## config.mk

```make
export PLATFORM = ihp-sg13g2
export DESIGN_NAME = add32_seq_ctrl
export DESIGN_NICKNAME = d
export VERILOG_FILES = /design/src/rtl/add32_seq_ctrl.sv
export SDC_FILE = /design/constraint.sdc
export NUM_CORES = 1
export LEC_CHECK = 0
export BUFFER_PORTS_ARGS = -buffer_cell sg13g2_buf_4
export CAP_MARGIN = 20
export CORE_ASPECT_RATIO = 1.25
export CORE_UTILIZATION = 50
export DETAILED_ROUTE_END_ITERATION = 10
export PLACE_DENSITY_LB_ADDON = 0.1
export SKIP_CTS_REPAIR_TIMING = 1
export SYNTH_ARGS = -nofsm -noshare
export SYNTH_HDL_FRONTEND = slang
export SYNTH_SLANG_ARGS = --single-unit
```

## constraint.sdc

```tcl
create_clock -name clk -period 2.3 [get_ports clk]
set_clock_uncertainty 0.05 [all_clocks]
set_input_delay 0.46 -clock clk [delete_from_list [all_inputs] [get_ports clk]]
set_output_delay 0.46 -clock clk [all_outputs]
set_load 0.05 [all_outputs]
```

## src/rtl/add32_seq_ctrl.sv

```systemverilog
// 32-bit add/subtract unit that reuses one 8-bit ripple-carry adder across four
// byte slices, LSB first, under a small IDLE/RUN/DONE controller.

module add8_rca (
    input  logic [7:0] a,
    input  logic [7:0] b,
    input  logic       cin,
    output logic [7:0] s,
    output logic       cout
);
    logic [8:0] c;

    // Bit-serial carry chain
    always_comb begin
        c    = '0;
        s    = '0;
        c[0] = cin;
        for (int i = 0; i < 8; i++) begin
            s[i]   = a[i] ^ b[i] ^ c[i];
            c[i+1] = (a[i] & b[i]) | (c[i] & (a[i] ^ b[i]));
        end
    end

    assign cout = c[8];
endmodule

module add32_seq_ctrl (
    input  logic        clk,
    input  logic        rst,
    input  logic        start,
    input  logic        sub,
    input  logic [31:0] A,
    input  logic [31:0] B,
    output logic [31:0] Sum,
    output logic        Cout,
    output logic        Ovf,
    output logic        busy,
    output logic        done
);
    localparam int unsigned WORD_W = 32;
    localparam int unsigned SLICE_W = 8;
    localparam int unsigned IDX_W = 2;

    typedef enum logic [1:0] {IDLE, RUN, DONE} state_t;

    state_t              state, state_nxt;
    logic [IDX_W-1:0]    idx, idx_nxt;
    logic                carry, carry_nxt;
    logic                sub_q, sub_nxt;
    logic [WORD_W-1:0]   opa, opa_nxt;
    logic [WORD_W-1:0]   opb, opb_nxt;
    logic [WORD_W-1:0]   sum_nxt;
    logic                cout_nxt, ovf_nxt, busy_nxt, done_nxt;

    logic [SLICE_W-1:0]  add_a, add_b, add_s;
    logic                add_cin, add_co;

    // LSB slice takes its carry-in from the latched operation; later slices chain.
    assign add_a   = opa[{idx, 3'b000} +: SLICE_W];
    assign add_b   = opb[{idx, 3'b000} +: SLICE_W];
    assign add_cin = (idx == IDX_W'(0)) ? sub_q : carry;

    add8_rca u_add8 (
        .a    (add_a),
        .b    (add_b),
        .cin  (add_cin),
        .s    (add_s),
        .cout (add_co)
    );

    always_ff @(posedge clk or posedge rst) begin
        if (rst) begin
            state <= IDLE;
            idx   <= '0;
            carry <= 1'b0;
            sub_q <= 1'b0;
            opa   <= '0;
            opb   <= '0;
            Sum   <= '0;
            Cout  <= 1'b0;
            Ovf   <= 1'b0;
            busy  <= 1'b0;
            done  <= 1'b0;
        end else begin
            state <= state_nxt;
            idx   <= idx_nxt;
            carry <= carry_nxt;
            sub_q <= sub_nxt;
            opa   <= opa_nxt;
            opb   <= opb_nxt;
            Sum   <= sum_nxt;
            Cout  <= cout_nxt;
            Ovf   <= ovf_nxt;
            busy  <= busy_nxt;
            done  <= done_nxt;
        end
    end

    always_comb begin
        state_nxt = state;
        idx_nxt   = idx;
        carry_nxt = carry;
        sub_nxt   = sub_q;
        opa_nxt   = opa;
        opb_nxt   = opb;
        sum_nxt   = Sum;
        cout_nxt  = Cout;
        ovf_nxt   = Ovf;

        case (state)
            IDLE: begin
                if (start) begin
                    opa_nxt   = A;
                    opb_nxt   = sub ? ~B : B;
                    carry_nxt = sub;
                    sub_nxt   = sub;
                    idx_nxt   = '0;
                    state_nxt = RUN;
                end
            end
            RUN: begin
                sum_nxt[{idx, 3'b000} +: SLICE_W] = add_s;
                carry_nxt = add_co;
                idx_nxt   = idx + IDX_W'(1);
                if (idx == IDX_W'(3)) begin
                    cout_nxt  = add_co;
                    // Overflow uses the inverted B operand and the final sign bit.
                    ovf_nxt   = (opa[WORD_W-1] == opb[WORD_W-1]) &&
                                (add_s[SLICE_W-1] != opa[WORD_W-1]);
                    state_nxt = DONE;
                end
            end
            DONE:    state_nxt = IDLE;
            default: state_nxt = IDLE;
        endcase

        busy_nxt = (state_nxt == RUN);
        done_nxt = (state_nxt == DONE);
    end
endmodule

```

# Word level (Yosys, flattened, before mapping)
# Index checks and enable logic that the tools add are counted.
op_classes:
  shift: 4
  n_addsub: 2
  n_eq_ne: 7
  bitwise_logic: 41
  muxes: 10
  reduce_logical: 7
ops:
  columns: ["operator", "count"]
  rows:
  - ["$shiftx A32 B6 Y8", 2]
  - ["$bwmux W32", 1]
  - ["$mux W32", 1]
  - ["$not A32 Y32", 1]
  - ["$shift A8 B7 Y32 const A", 1]
  - ["$shiftx A8 B7 Y32", 1]
  - ["$and A1 B1 Y1", 16]
  - ["$xor A1 B1 Y1", 16]
  - ["$or A1 B1 Y1", 8]
  - ["$pmux W2 S2", 2]
  - ["$neg A5 Y7", 1]
  - ["$mux W2", 3]
  - ["$reduce_and A2 Y1", 3]
  - ["$eq A2 B1 Y1 const B", 2]
  - ["$eq A2 B2 Y1 const B", 2]
  - ["$logic_not A2 Y1", 2]
  - ["$add A2 B1 Y2 const B", 1]
  - ["$mux W1", 2]
  - ["$ne A2 B2 Y1 const B", 1]
  - ["$pmux W1 S2", 1]
  - ["$reduce_bool A2 Y1", 1]
  - ["$eq A1 B1 Y1", 1]
  - ["$logic_and A1 B1 Y1", 1]
  - ["$ne A1 B1 Y1", 1]
totals:
  regBits: 106
  output_inout_bits: 36
  word_cells: 82
  inputBits: 68

# Depth between registers and ports, before layout
# Gate-level depths: netlist of the first run.
logic_depth:
  depth_word: 19
  depth_mapped: 12
  mapped_depth_nobuf: 8

# By module
# From an unflattened synthesis of the first run, not the netlist that was laid out.
hier_totals:
  hier_cells: 370
  area_unflattened_um2: 9237.0
modules_own_cells:
  columns: ["module", "seq_area_each_um2", "area_each_um2", "cells_each", "n_inst"]
  rows:
  - ["add32_seq_ctrl", 5094.8, 8518.5, 301, 1]
  - ["add8_rca", 0.0, 718.4, 69, 1]

# Worst setup path after synthesis of the first run
# No wires, ideal clock.
synth_timing:
  path_type: "register to register"
  from: "register idx[0]"
  to: "register Ovf"
  n_path_buf: 3
  stages_incl_launch_ff: 12
  arrival_time_ns: 1.514
  required_time_ns: 2.118
  path_slack_ns: 0.604
  setup_time_ns: 0.132
  period_less_slack_ns: 1.696
  cell_sequence: "dfrbpq_1 buf_16 buf_16 mux4_1 xnor2_1 nor2_2 nand2b_2 or3_1 a221oi_1 buf_2 mux2_1 o21ai_1"
synth_between:
  elab_chain_len: 19
  word_cells_on_any_way: 38
  classes_between: "2 x eq/ne; 2 x shift; 1 x mux; 30 x bitwise; 3 x reduce/logical"
synth_lines:
  columns: ["item", "line", "source"]
  rows:
  - ["start: declaration", "47", "logic [IDX_W-1:0] idx, idx_nxt;"]
  - ["start signal: assignment", "86", "idx <= idx_nxt;"]
  - ["$shiftx A32 B6 Y8 (tied with other cells)", "59", "assign add_a = opa[{idx, 3'b000} +: SLICE_W];"]
  - ["$xor A1 B1 Y1 or $mux W1 (tied branches)", "20, 61", null]
  - ["$and A1 B1 Y1", "20", "c[i+1] = (a[i] & b[i]) | (c[i] & (a[i] ^ b[i]));"]
  - ["$or A1 B1 Y1", "20", null]
  - ["$and A1 B1 Y1", "20", null]
  - ["$or A1 B1 Y1", "20", null]
  - ["$and A1 B1 Y1", "20", null]
  - ["$or A1 B1 Y1", "20", null]
  - ["[3 not listed]", null, null]
  - ["$or A1 B1 Y1", "20", null]
  - ["$and A1 B1 Y1", "20", null]
  - ["$or A1 B1 Y1", "20", null]
  - ["$and A1 B1 Y1", "20", null]
  - ["$or A1 B1 Y1", "20", null]
  - ["$xor A1 B1 Y1", "19", "s[i] = a[i] ^ b[i] ^ c[i];"]
  - ["$ne A1 B1 Y1", "129", "(add_s[SLICE_W-1] != opa[WORD_W-1]);"]
  - ["$logic_and A1 B1 Y1", "128", "ovf_nxt = (opa[WORD_W-1] == opb[WORD_W-1]) &&"]
  - ["end signal: assignment", "93", "Ovf <= ovf_nxt;"]
  - ["end: declaration", "36", "output logic Ovf,"]
# Several ways; a longest one is shown, not always the timed one.
# A chain may end at the register's enable or synchronous reset.

# Worst setup path after layout of the first run
layout_timing:
  from: "register idx[0]"
  to: "register Sum[31]"
layout_between:
  elab_chain_len: 19
  word_cells_on_any_way: 45
  classes_between: "1 x add/sub; 4 x shift; 2 x mux; 37 x bitwise; 1 x reduce/logical"
layout_lines:
  columns: ["item", "line", "source"]
  rows:
  - ["$shiftx A32 B6 Y8 (tied with other cells)", "59", null]
  - ["$xor A1 B1 Y1 or $mux W1 (tied branches)", "19, 20, 61", null]
  - ["$and A1 B1 Y1", "20", null]
  - ["$or A1 B1 Y1", "20", null]
  - ["$and A1 B1 Y1", "20", null]
  - ["$or A1 B1 Y1", "20", null]
  - ["$and A1 B1 Y1", "20", null]
  - ["$or A1 B1 Y1", "20", null]
  - ["[3 not listed]", null, null]
  - ["$or A1 B1 Y1", "20", null]
  - ["$and A1 B1 Y1", "20", null]
  - ["$or A1 B1 Y1", "20", null]
  - ["$and A1 B1 Y1", "20", null]
  - ["$or A1 B1 Y1", "20", null]
  - ["$xor A1 B1 Y1", "19", null]
  - ["$shiftx A8 B7 Y32", "122", "sum_nxt[{idx, 3'b000} +: SLICE_W] = add_s;"]
  - ["$bwmux W32 *", "122", null]
  - ["end signal: assignment", "91", "Sum <= sum_nxt;"]
  - ["end: declaration", "34", "output logic [31:0] Sum,"]
# Mark *: on every way between the ends. The rest lies on a longest branch, timed or not.

==> results of run 1 <==
==> placed cells by master, fill, tap and decap left out <==
cell type    n
nand2b_2     1
nor2_2       1
buf_1       45
buf_2        5
or3_1        1
buf_8        3
and2_1       3
dfrbpq_1   104
a21o_1       3
nand2_1     16
nor2b_1      2
buf_4      105
nand3_1      3
mux2_1      64
or2_1        4
nor3_1       8
a21oi_1     37
a221oi_1     3
xnor2_1     45
xor2_1       1
inv_1       16
a22oi_1      2
or4_1        2
nor2_1      47
nand2b_1     4
inv_2        1
o21ai_1     12
nor3_2       1
mux4_1      16
and3_1       2
buf_16      16
nand4_1      1
==> through the flow <==
stage          hold WS, ns  setup WS, ns
2_1_floorplan        0.224         0.604
3_3_place_gp         0.227         0.319
3_5_place_dp         0.233         0.236
4_1_cts              0.242         0.239
5_1_grt              0.261        0.0853
6_report             0.237         0.218
==> worst paths after layout <==
| kind | endpoint | depth (start not counted) |
|---|---|---|
| hold / removal | Sum[21]$_DFFE_PP0P_ | 2 |
| hold reg to reg | Sum[21]$_DFFE_PP0P_ | 2 |
| max in group asynchronous | opa[25]$_DFFE_PP0P_ | 4 |
| min in group asynchronous | Sum[30]$_DFFE_PP0P_ | 3 |
| setup / recovery | Sum[31]$_DFFE_PP0P_ | 9 |
| setup reg to reg | Sum[31]$_DFFE_PP0P_ | 9 |
==> flip-flops by register name (all words and copies together) (netlist names), 2 cells and up <==
signal  cells
idx         2
Sum        32
opb        32
opa        32
==> area by class of cell <==
type                    instances  area, sq um
clock buffers                  17          749
clock inverters                 8         43.5
fillers                       800         6170
inverters                       9         50.8
multi-input cells             279         3780
flip-flops and latches        104         5090
repair buffers                157         1940
==> worst max-delay path: cells and delay by family, from the launching register on <==
kind | cells | cell delay, ns
AO/OA/AOI/OAI | 1 | 0.22
XOR/XNOR | 1 | 0.22
multiplexers | 2 | 0.40
AND/OR/NAND/NOR | 3 | 0.30
buffers and inverters | 2 | 0.41
flip-flops | 1 | 0.36
==> per-layer routing <==
metal	track usage (%)	routed length, um	vias to the layer above
Metal2	20.7	9260	1560
Metal3	12.9	7570	20
Metal5	0	0	-
Metal1	-	-	1857
Metal4	0	106	0
==> cells by family (layout without fill, tap and decap cells) <==
family	after synthesis	in the layout	share of synthesized area, %
muxes	80	80	19.1
DFF	104	104	55.0
buffers and inverters	38	191	4.10
AOI/OAI and AO/OA	57	57	5.92
and+or+nand+nor	96	96	8.59
xor gates and xnor gates	46	46	7.21
==> Yosys cell counts, drive strengths merged <==
cell type,n
a21o,3
a21oi,37
a221oi,3
a22oi,2
and2,3
and3,2
buf,29
dfrbpq,104
inv,9
mux2,64
mux4,16
nand2,16
nand2b,5
nand3,3
nand4,1
nor2,48
nor2b,2
nor3,9
o21ai,12
or2,4
or3,1
or4,2
xnor2,45
xor2,1
==> metrics.csv, run 1 <==
metric;value;unit
fp.dieArea;29300;sq um
fin_setup_tns;0;ns
synth_nets;489;
ff2ff_setup_slack;0.22;ns
cts-buffers-inserted;17;
dpl.hpwl;13700;um
root_buffer;buf_8;
antenna_found_initial;0;
grt_pass1_wl;26500;um
fin_nets;636;
dp.cells;549;
worstPathRequired;2.43;ns
grt_pass1_vias;3829;
coreArea;17800;sq um
setup_viol;0;
portBuffers;103;
n_antenna_cell;0;
synth.area.top_cells;dfrbpq_1 55%, mux2_1 13%, xnor2_1 7.1%;
min_from;Sum[21]$_DFFE_PP0P_;
fin_cells;574;
status;finished with violations;
worstPathMaxFanout;8;
worst_pin_slew;0.398;ns
utilization;65.4;%
well_tap_count;0;
cts_buffer_depth;2;
vias_per_cell;5.99;
drcViolationCount;0;
r2r-start;idx[0]$_DFFE_PP0P_;
relSlewSlack;84.1;%
path_cells;buf_4 > mux4_1 > xnor2_1 > nor2_2 > nand2b_2 > or3_1 > a221oi_1 > buf_1 > mux2_1;
pin_count;104;
rsz0062_at_grt;false;
wirelength;16900;um
cts.sinks;104;
area_growth;26.0;%
grt-ovfl-total;0;
gp_congestion;0.549;
critPathKind;reg2reg;
drt_iter0_markers;211;
clkTransAtPathRegs;0.03;ns
drtAntennaViolNets;0;
num_rows;39;
synth_cells;421;
violations;fanout limit;
netlist_area;9260;sq um
drive_above_1_share;23.2;%
synth_cell_type_count;31;
cpMaxStageDelayCell;dfrbpq_1;
finalHoldViolCount;0;
synth_top_area_share;55.0;%
num_vias;3437;
grt_use_total;8.18;%
avgSynthCellArea;22.0;sq um
ys_warn_count;1;
drv_slew;0;
yosysTopAreaCell;dfrbpq_1;
fmax;480;MHz
start_util;51.9;%
max_cap_viol_count;0;
final_area;11700;sq um
htree_num_levels;4;
finalCritPeriodShare;90.5;%
die_w;157;um
worstSetupStartpoint;idx[0]$_DFFE_PP0P_;
die_h;187;um
worst_setup_path_start_kind;flop;
grt_max_degree;17;
wire_per_inst;29.5;um
arrival;2.21;ns
drv_fanout;1;
synth-seq-cells;104;
place_area;10900;sq um
slowest_delay;0.36;ns
cts_tree;built;
cp-end-kind;flop;
hold_class;reg2reg;
drtPass1Iterations;4;
yosysSeqAreaShare;55.0;%
clock_latency;0.30;ns
period_needed;2.08;ns
Power of run 1 is not shown: default switching activity piles up to over one toggle a cycle in this logic, so the estimate is an artifact.
==> run 2, diff against run 1 <==
- CELL_PAD_IN_SITES_DETAIL_PLACEMENT: default -> 1
- CELL_PAD_IN_SITES_GLOBAL_PLACEMENT: default -> 2
- CORE_UTILIZATION: 50 -> 36
==> run 2 against run 1 <==
Against the previous run: the run still ends with fanout limit unresolved; clock-buffer cell count stayed put; critical path depth is 4 higher; maximum frequency is 1.9% higher; hold slack better by 0.0056 ns.
==> metrics.csv, run 2 (same netlist as run 1, synthesis figures left out) <==
metric;value;unit;change
hold_class;reg2reg;;unchanged
max_cap_viol_count;0;;unchanged
vias_per_cell;5.96;;was 5.99
violations;fanout limit;;unchanged
worstPathMaxFanout;8;;unchanged
well_tap_count;0;;unchanged
reg_top3;Sum x32, opa x32, opb x32;;unchanged
worst_setup_path_start_kind;flop;;unchanged
num_rows;47;;was 39
cts_buffer_depth;2;;unchanged
drive_above_1_share;22.7;%;was 23.2%
preCtsSetupSlack;-0.0591;ns;was 0.236 ns
fmax;489;MHz;was 480 MHz
fin_nets;643;;was 636
fin_setup_tns;0;ns;unchanged
place_area;10900;sq um;about the same
grt_max_degree;17;;unchanged
drtAntennaViolNets;0;;unchanged
rsz0062_at_grt;false;;unchanged
htree_num_levels;4;;unchanged
antenna_found_initial;0;;unchanged
metal2_length;9300;um;was 9260 um
grt_pass1_vias;3962;;was 3,829
setup_viol;0;;unchanged
final.fill_count;1614;;was 800
grt-ovfl-total;0;;unchanged
worst_pin_slew;0.469;ns;was 0.398 ns
grt_use_total;6.54;%;was 8.18%
drv_slew;0;;unchanged
grt_pass1_wl;27600;um;was 26,500 um
cts_tree;built;;unchanged
finalHoldViolCount;0;;unchanged
num_vias;3461;;was 3,437
multi_input_area;3780;sq um;unchanged
wirelength;18000;um;was 16,900 um
final_area;11700;sq um;about the same
fp.dieArea;38200;sq um;was 29,300 sq um
cp-end-kind;flop;;unchanged
root_buffer;buf_8;;unchanged
drv_fanout;1;;unchanged
fin_cells;581;;was 574
final_cell_mix;105 x buf_4, 104 x dfrbpq_1, 64 x mux2_1;;unchanged
dp.cells;548;;was 549
area_growth;26.5;%;was 26.0%
drtPass1Iterations;4;;unchanged
drt_iter0_markers;108;;was 211
die_w;178;um;was 157 um
layout_commonest_cell;buf_4;;unchanged
clkTransAtPathRegs;0.03;ns;about the same
cts-buffers-inserted;17;;unchanged
cts.sinks;104;;unchanged
n_antenna_cell;0;;unchanged
start_util;36.4;%;was 51.9%
gp_congestion;0.510;;was 0.549
relSlewSlack;81.3;%;was 84.1%
regArea;5090;sq um;unchanged
dr_wl_metal3;8670;um;was 7570 um
portBuffers;103;;unchanged
wl_metal4;65;um;was 106 um
drcViolationCount;0;;unchanged
clock_latency;0.30;ns;about the same
coreArea;25400;sq um;was 17,800 sq um
critPathKind;reg2reg;;unchanged
die_h;214;um;was 187 um
arrival;2.16;ns;was 2.21 ns
pin_count;104;;unchanged
status;finished with violations;;unchanged
worstPathRequired;2.42;ns;was 2.43 ns
dpl.hpwl;14400;um;was 13,700 um
period_needed;2.04;ns;was 2.08 ns
worst_slack;0.256;ns;was 0.218 ns
finalCritPeriodShare;88.9;%;was 90.5%
wire_per_inst;31.1;um;was 29.5 um
[run 2: cell count changes in the layout (fill, tap and decap cells not counted), sizes merged]
cell	change
buf	+7
[run 2: critical path: stages (launching register included)]
cell and delay (ns):
dfrbpq_1 0.35, buf_8 0.16, buf_8 0.10, mux4_1 0.26, nand2_1 0.07, nand2_1 0.05, a221oi_1 0.09, buf_2 0.14
buf_1 0.08, nor2_1 0.05, a221oi_1 0.15, buf_2 0.14, mux2_1 0.17, o21ai_1 0.03
[run 2: through the flow]
step | util [%] | hold slack [ns]
2_1_floorplan | - | 0.224
3_3_place_gp | 42.7 | 0.240
3_5_place_dp | 42.7 | 0.236
4_1_cts | 45.8 | 0.245
5_1_grt | 46.1 | 0.261
6_report | 46.1 | 0.242
[run 2: worst paths after layout]
check                                 endpoint  slack [ns]  depth (start not counted)           startpoint
max                            Ovf$_DFFE_PP0P_        0.26                         13   idx[0]$_DFFE_PP0P_
min                        Sum[21]$_DFFE_PP0P_        0.24                          2  Sum[21]$_DFFE_PP0P_
max reg2reg                    Ovf$_DFFE_PP0P_        0.26                         13   idx[0]$_DFFE_PP0P_
min reg2reg                Sum[21]$_DFFE_PP0P_        0.24                          2  Sum[21]$_DFFE_PP0P_
max in group asynchronous  Sum[16]$_DFFE_PP0P_        1.23                          4                  rst
min in group asynchronous   Sum[3]$_DFFE_PP0P_        0.57                          3                  rst
[run 2: final cells by class]
type                            instances  share of cell area, %
Clock buffer                           17                   6.40
Clock inverter                          8                  0.372
Inverter                                9                  0.434
Multi-Input combinational cell        279                   32.3
Sequential cell                       104                   43.5
Timing Repair Buffer                  164                   17.0
[run 2: per-layer routing]
metal	part of all wire, %	global-route usage, %
Metal5	0	0
Metal4	0.36	0
Metal3	48	11.0
Metal2	52	15.5
Power of run 2 is left out for the same reason.
==> run 3, diff against run 2 <==
- CORE_UTILIZATION: 36 -> 37
- SYNTH_HIERARCHICAL: default -> 1
==> run 3 against run 2 <==
Against the previous run: the run still ends with fanout limit unresolved; critical path depth down 3; clock-buffer cell count is the same; synthesized cell count decreased by 12%; utilization rose by 1.5 points; cell count is 9.5% lower; first-iteration DRC count fell by 20%; global-route usage grew 0.067 points; register-to-register slack about the same; synthesized area is 0.20% lower; via count down 6.3%; worst setup slack got worse by 0.013 ns.
==> metrics.csv, run 3 <==
metric;value;unit;change
wirelength;17700;um;was 18,000 um
cts.sinks;104;;unchanged
worstPathMaxFanout;8;;unchanged
clkTransAtPathRegs;0.03;ns;about the same
slowest_delay;0.34;ns;was 0.35 ns
relSlewSlack;88.5;%;was 81.3%
cpMaxStageDelayCell;dfrbpq_1;;unchanged
drcViolationCount;0;;unchanged
critPathTopFamily;compound AO/OA/AOI/OAI gates;;was buffers and inverters
dpl.hpwl;14300;um;was 14,400 um
drive_above_1_share;24.5;%;was 22.7%
hold_class;reg2reg;;unchanged
cts_tree;built;;unchanged
worstPathRequired;2.44;ns;was 2.42 ns
root_buffer;buf_8;;unchanged
antenna_found_initial;0;;unchanged
grt_pass1_vias;3717;;was 3,962
cts_buffer_depth;2;;unchanged
grt_use_total;6.61;%;was 6.54%
start_util;37.8;%;was 36.4%
synth.area.top_cells;dfrbpq_1 55%, mux2_1 20%, mux4_1 6.6%;;was dfrbpq_1 55%, mux2_1 13%, xnor2_1 7.1%
ff2ff_setup_slack;0.24;ns;was 0.26 ns
path_cells;buf_2 > mux4_1 > a21oi_2 > or3_1 > a22oi_1 > o21ai_1 > xnor2_1 > nand2b_1 > o21ai_1 > mux2_1;;was buf_8 > buf_8 > mux4_1 > nand2_1 > nand2_1 > a221oi_1 > buf_2 > buf_1 > nor2_1 > a221oi_1 > buf_2 > mux2_1 > o21ai_1
grt_max_degree;17;;unchanged
htree_num_levels;4;;unchanged
status;finished with violations;;unchanged
rsz0062_at_grt;false;;unchanged
ys_warn_count;4;;was 1
drt_iter0_markers;86;;was 108
yosysTopAreaCell;dfrbpq_1;;unchanged
cp-end-kind;flop;;unchanged
die_h;212;um;was 214 um
portBuffers;103;;unchanged
well_tap_count;0;;unchanged
grt_pass1_wl;27200;um;was 27,600 um
drtPass1Iterations;4;;unchanged
clock_latency;0.30;ns;about the same
final_cell_mix;104 x dfrbpq_1, 103 x buf_4, 100 x mux2_1;;was 105 x buf_4, 104 x dfrbpq_1, 64 x mux2_1
num_rows;46;;was 47
min_from;opb[19]$_DFFE_PP0P_;;was Sum[21]$_DFFE_PP0P_
drtAntennaViolNets;0;;unchanged
holdPathStages;1;;was 2
fin_setup_tns;0;ns;unchanged
fp.dieArea;37300;sq um;was 38,200 sq um
r2r-start;idx[0]$_DFFE_PP0P_;;unchanged
die_w;176;um;was 178 um
cpMostUsedCell;o21ai_1;;
final.fill_count;1493;;was 1,614
finalHoldViolCount;0;;unchanged
max_cap_viol_count;0;;unchanged
synth_common_cells;104 x dfrbpq_1, 100 x mux2_1, 36 x xor2_1;;was 104 x dfrbpq_1, 64 x mux2_1, 47 x nor2_1
grt_busiest_layer;Metal2;;unchanged
critPathKind;reg2reg;;unchanged
synth_top_area_share;55.2;%;was 55.0%
n_antenna_cell;0;;unchanged
synth-seq-cells;104;;unchanged
rr_worst_depth;10;;was 13
coreArea;24500;sq um;was 25,400 sq um
grt_use_metal4;0;%;unchanged
worst_setup_path_start_kind;flop;;unchanged
pin_count;104;;unchanged
avgSynthCellArea;25.0;sq um;was 22.0 sq um
layout_commonest_cell;dfrbpq_1;;was buf_4
synth_nets;438;;was 489
finalCritPeriodShare;89.4;%;was 88.9%
r2r-end;Ovf$_DFFE_PP0P_;;unchanged
cts-buffers-inserted;17;;unchanged
arrival;2.19;ns;was 2.16 ns
drv_slew;0;;unchanged
reg_top3;Sum x32, opa x32, opb x32;;unchanged
grt-ovfl-total;0;;unchanged
synth_ff_type;dfrbpq_1;;unchanged
use_metal2;15.9;%;was 15.5%
gp_congestion;0.522;;was 0.510
synth_cell_type_count;29;;was 31
worst_pin_slew;0.287;ns;was 0.469 ns
area_growth;25.9;%;was 26.5%
holdPathEnd;opb[19]$_DFFE_PP0P_;;was Sum[21]$_DFFE_PP0P_
drv_fanout;1;;unchanged
cp_num_buf_inv;1;;was 5
cp.depth;10;;was 13
synth_cells;370;;was 421
violations;fanout limit;;unchanged
setup_viol;0;;unchanged
fin_nets;588;;was 643
fmax;486;MHz;was 489 MHz
num_vias;3242;;was 3,461
period_needed;2.06;ns;was 2.04 ns
metal3_usage;11.0;%;about the same
vias_per_cell;6.16;;was 5.96
synth_most_common_cell;dfrbpq_1;;unchanged
netlist_area;9240;sq um;was 9260 sq um
yosysSeqAreaShare;55.2;%;was 55.0%
wire_per_inst;33.7;um;was 31.1 um
run 3: metal layers:
metal	routed length [um]	vias to the layer above
Metal1	-	1737
Metal4	97	0
Metal5	0	-
Metal3	8280	26
Metal2	9330	1479
run 3: kinds of logic (layout without fill, tap and decap cells):
group / count (synthesis) / after routing / share of synthesized area [%]
multiplexers: 116 / 116 / 26.2
AND/OR/NAND/NOR: 51 / 51 / 5.11
XOR/XNOR: 47 / 47 / 7.39
buffers and inverters: 27 / 183 / 3.38
AO/OA/AOI/OAI: 25 / 25 / 2.73
flip-flops: 104 / 104 / 55.2
run 3: per-stage QoR:
| stage | cell area (sq um) | instances | utilization (%) | setup WS (ns) | hold slack [ns] |
|---|---|---|---|---|---|
| finish | 11600 | 526 | 47.6 | 0.243 | 0.265 |
| global route | 11600 | 526 | 47.6 | 0.00729 | 0.269 |
| CTS | 11600 | 526 | 47.6 | 0.203 | 0.270 |
| detailed placement | 10800 | 501 | 44.3 | 0.195 | 0.262 |
| global placement | 10800 | 501 | 44.3 | 0.282 | 0.258 |
| floorplan | 9240 | 370 | - | 0.377 | 0.249 |
run 3: cell type report:
class | count | area (sq um) | area share, %
clock buffers | 17 | 749 | 6.44
repair buffers | 152 | 1880 | 16.1
flip-flops and latches | 104 | 5090 | 43.8
inverters | 6 | 34.5 | 0.296
clock inverters | 8 | 43.5 | 0.374
multi-input cells | 239 | 3830 | 32.9
run 3: worst max-delay path by stage:
stage | endpoint | slack (ns) | start
finish | Ovf$_DFFE_PP0P_ | 0.24 | idx[0]$_DFFE_PP0P_
global route | Ovf$_DFFE_PP0P_ | 0.007 | idx[0]$_DFFE_PP0P_
CTS | Ovf$_DFFE_PP0P_ | 0.20 | idx[0]$_DFFE_PP0P_
detailed placement | Ovf$_DFFE_PP0P_ | 0.19 | idx[0]$_DFFE_PP0P_
floorplan | Ovf$_DFFE_PP0P_ | 0.38 | idx[0]$_DFFE_PP0P_
global placement | Ovf$_DFFE_PP0P_ | 0.28 | idx[0]$_DFFE_PP0P_
Power of run 3 is left out for the same reason.
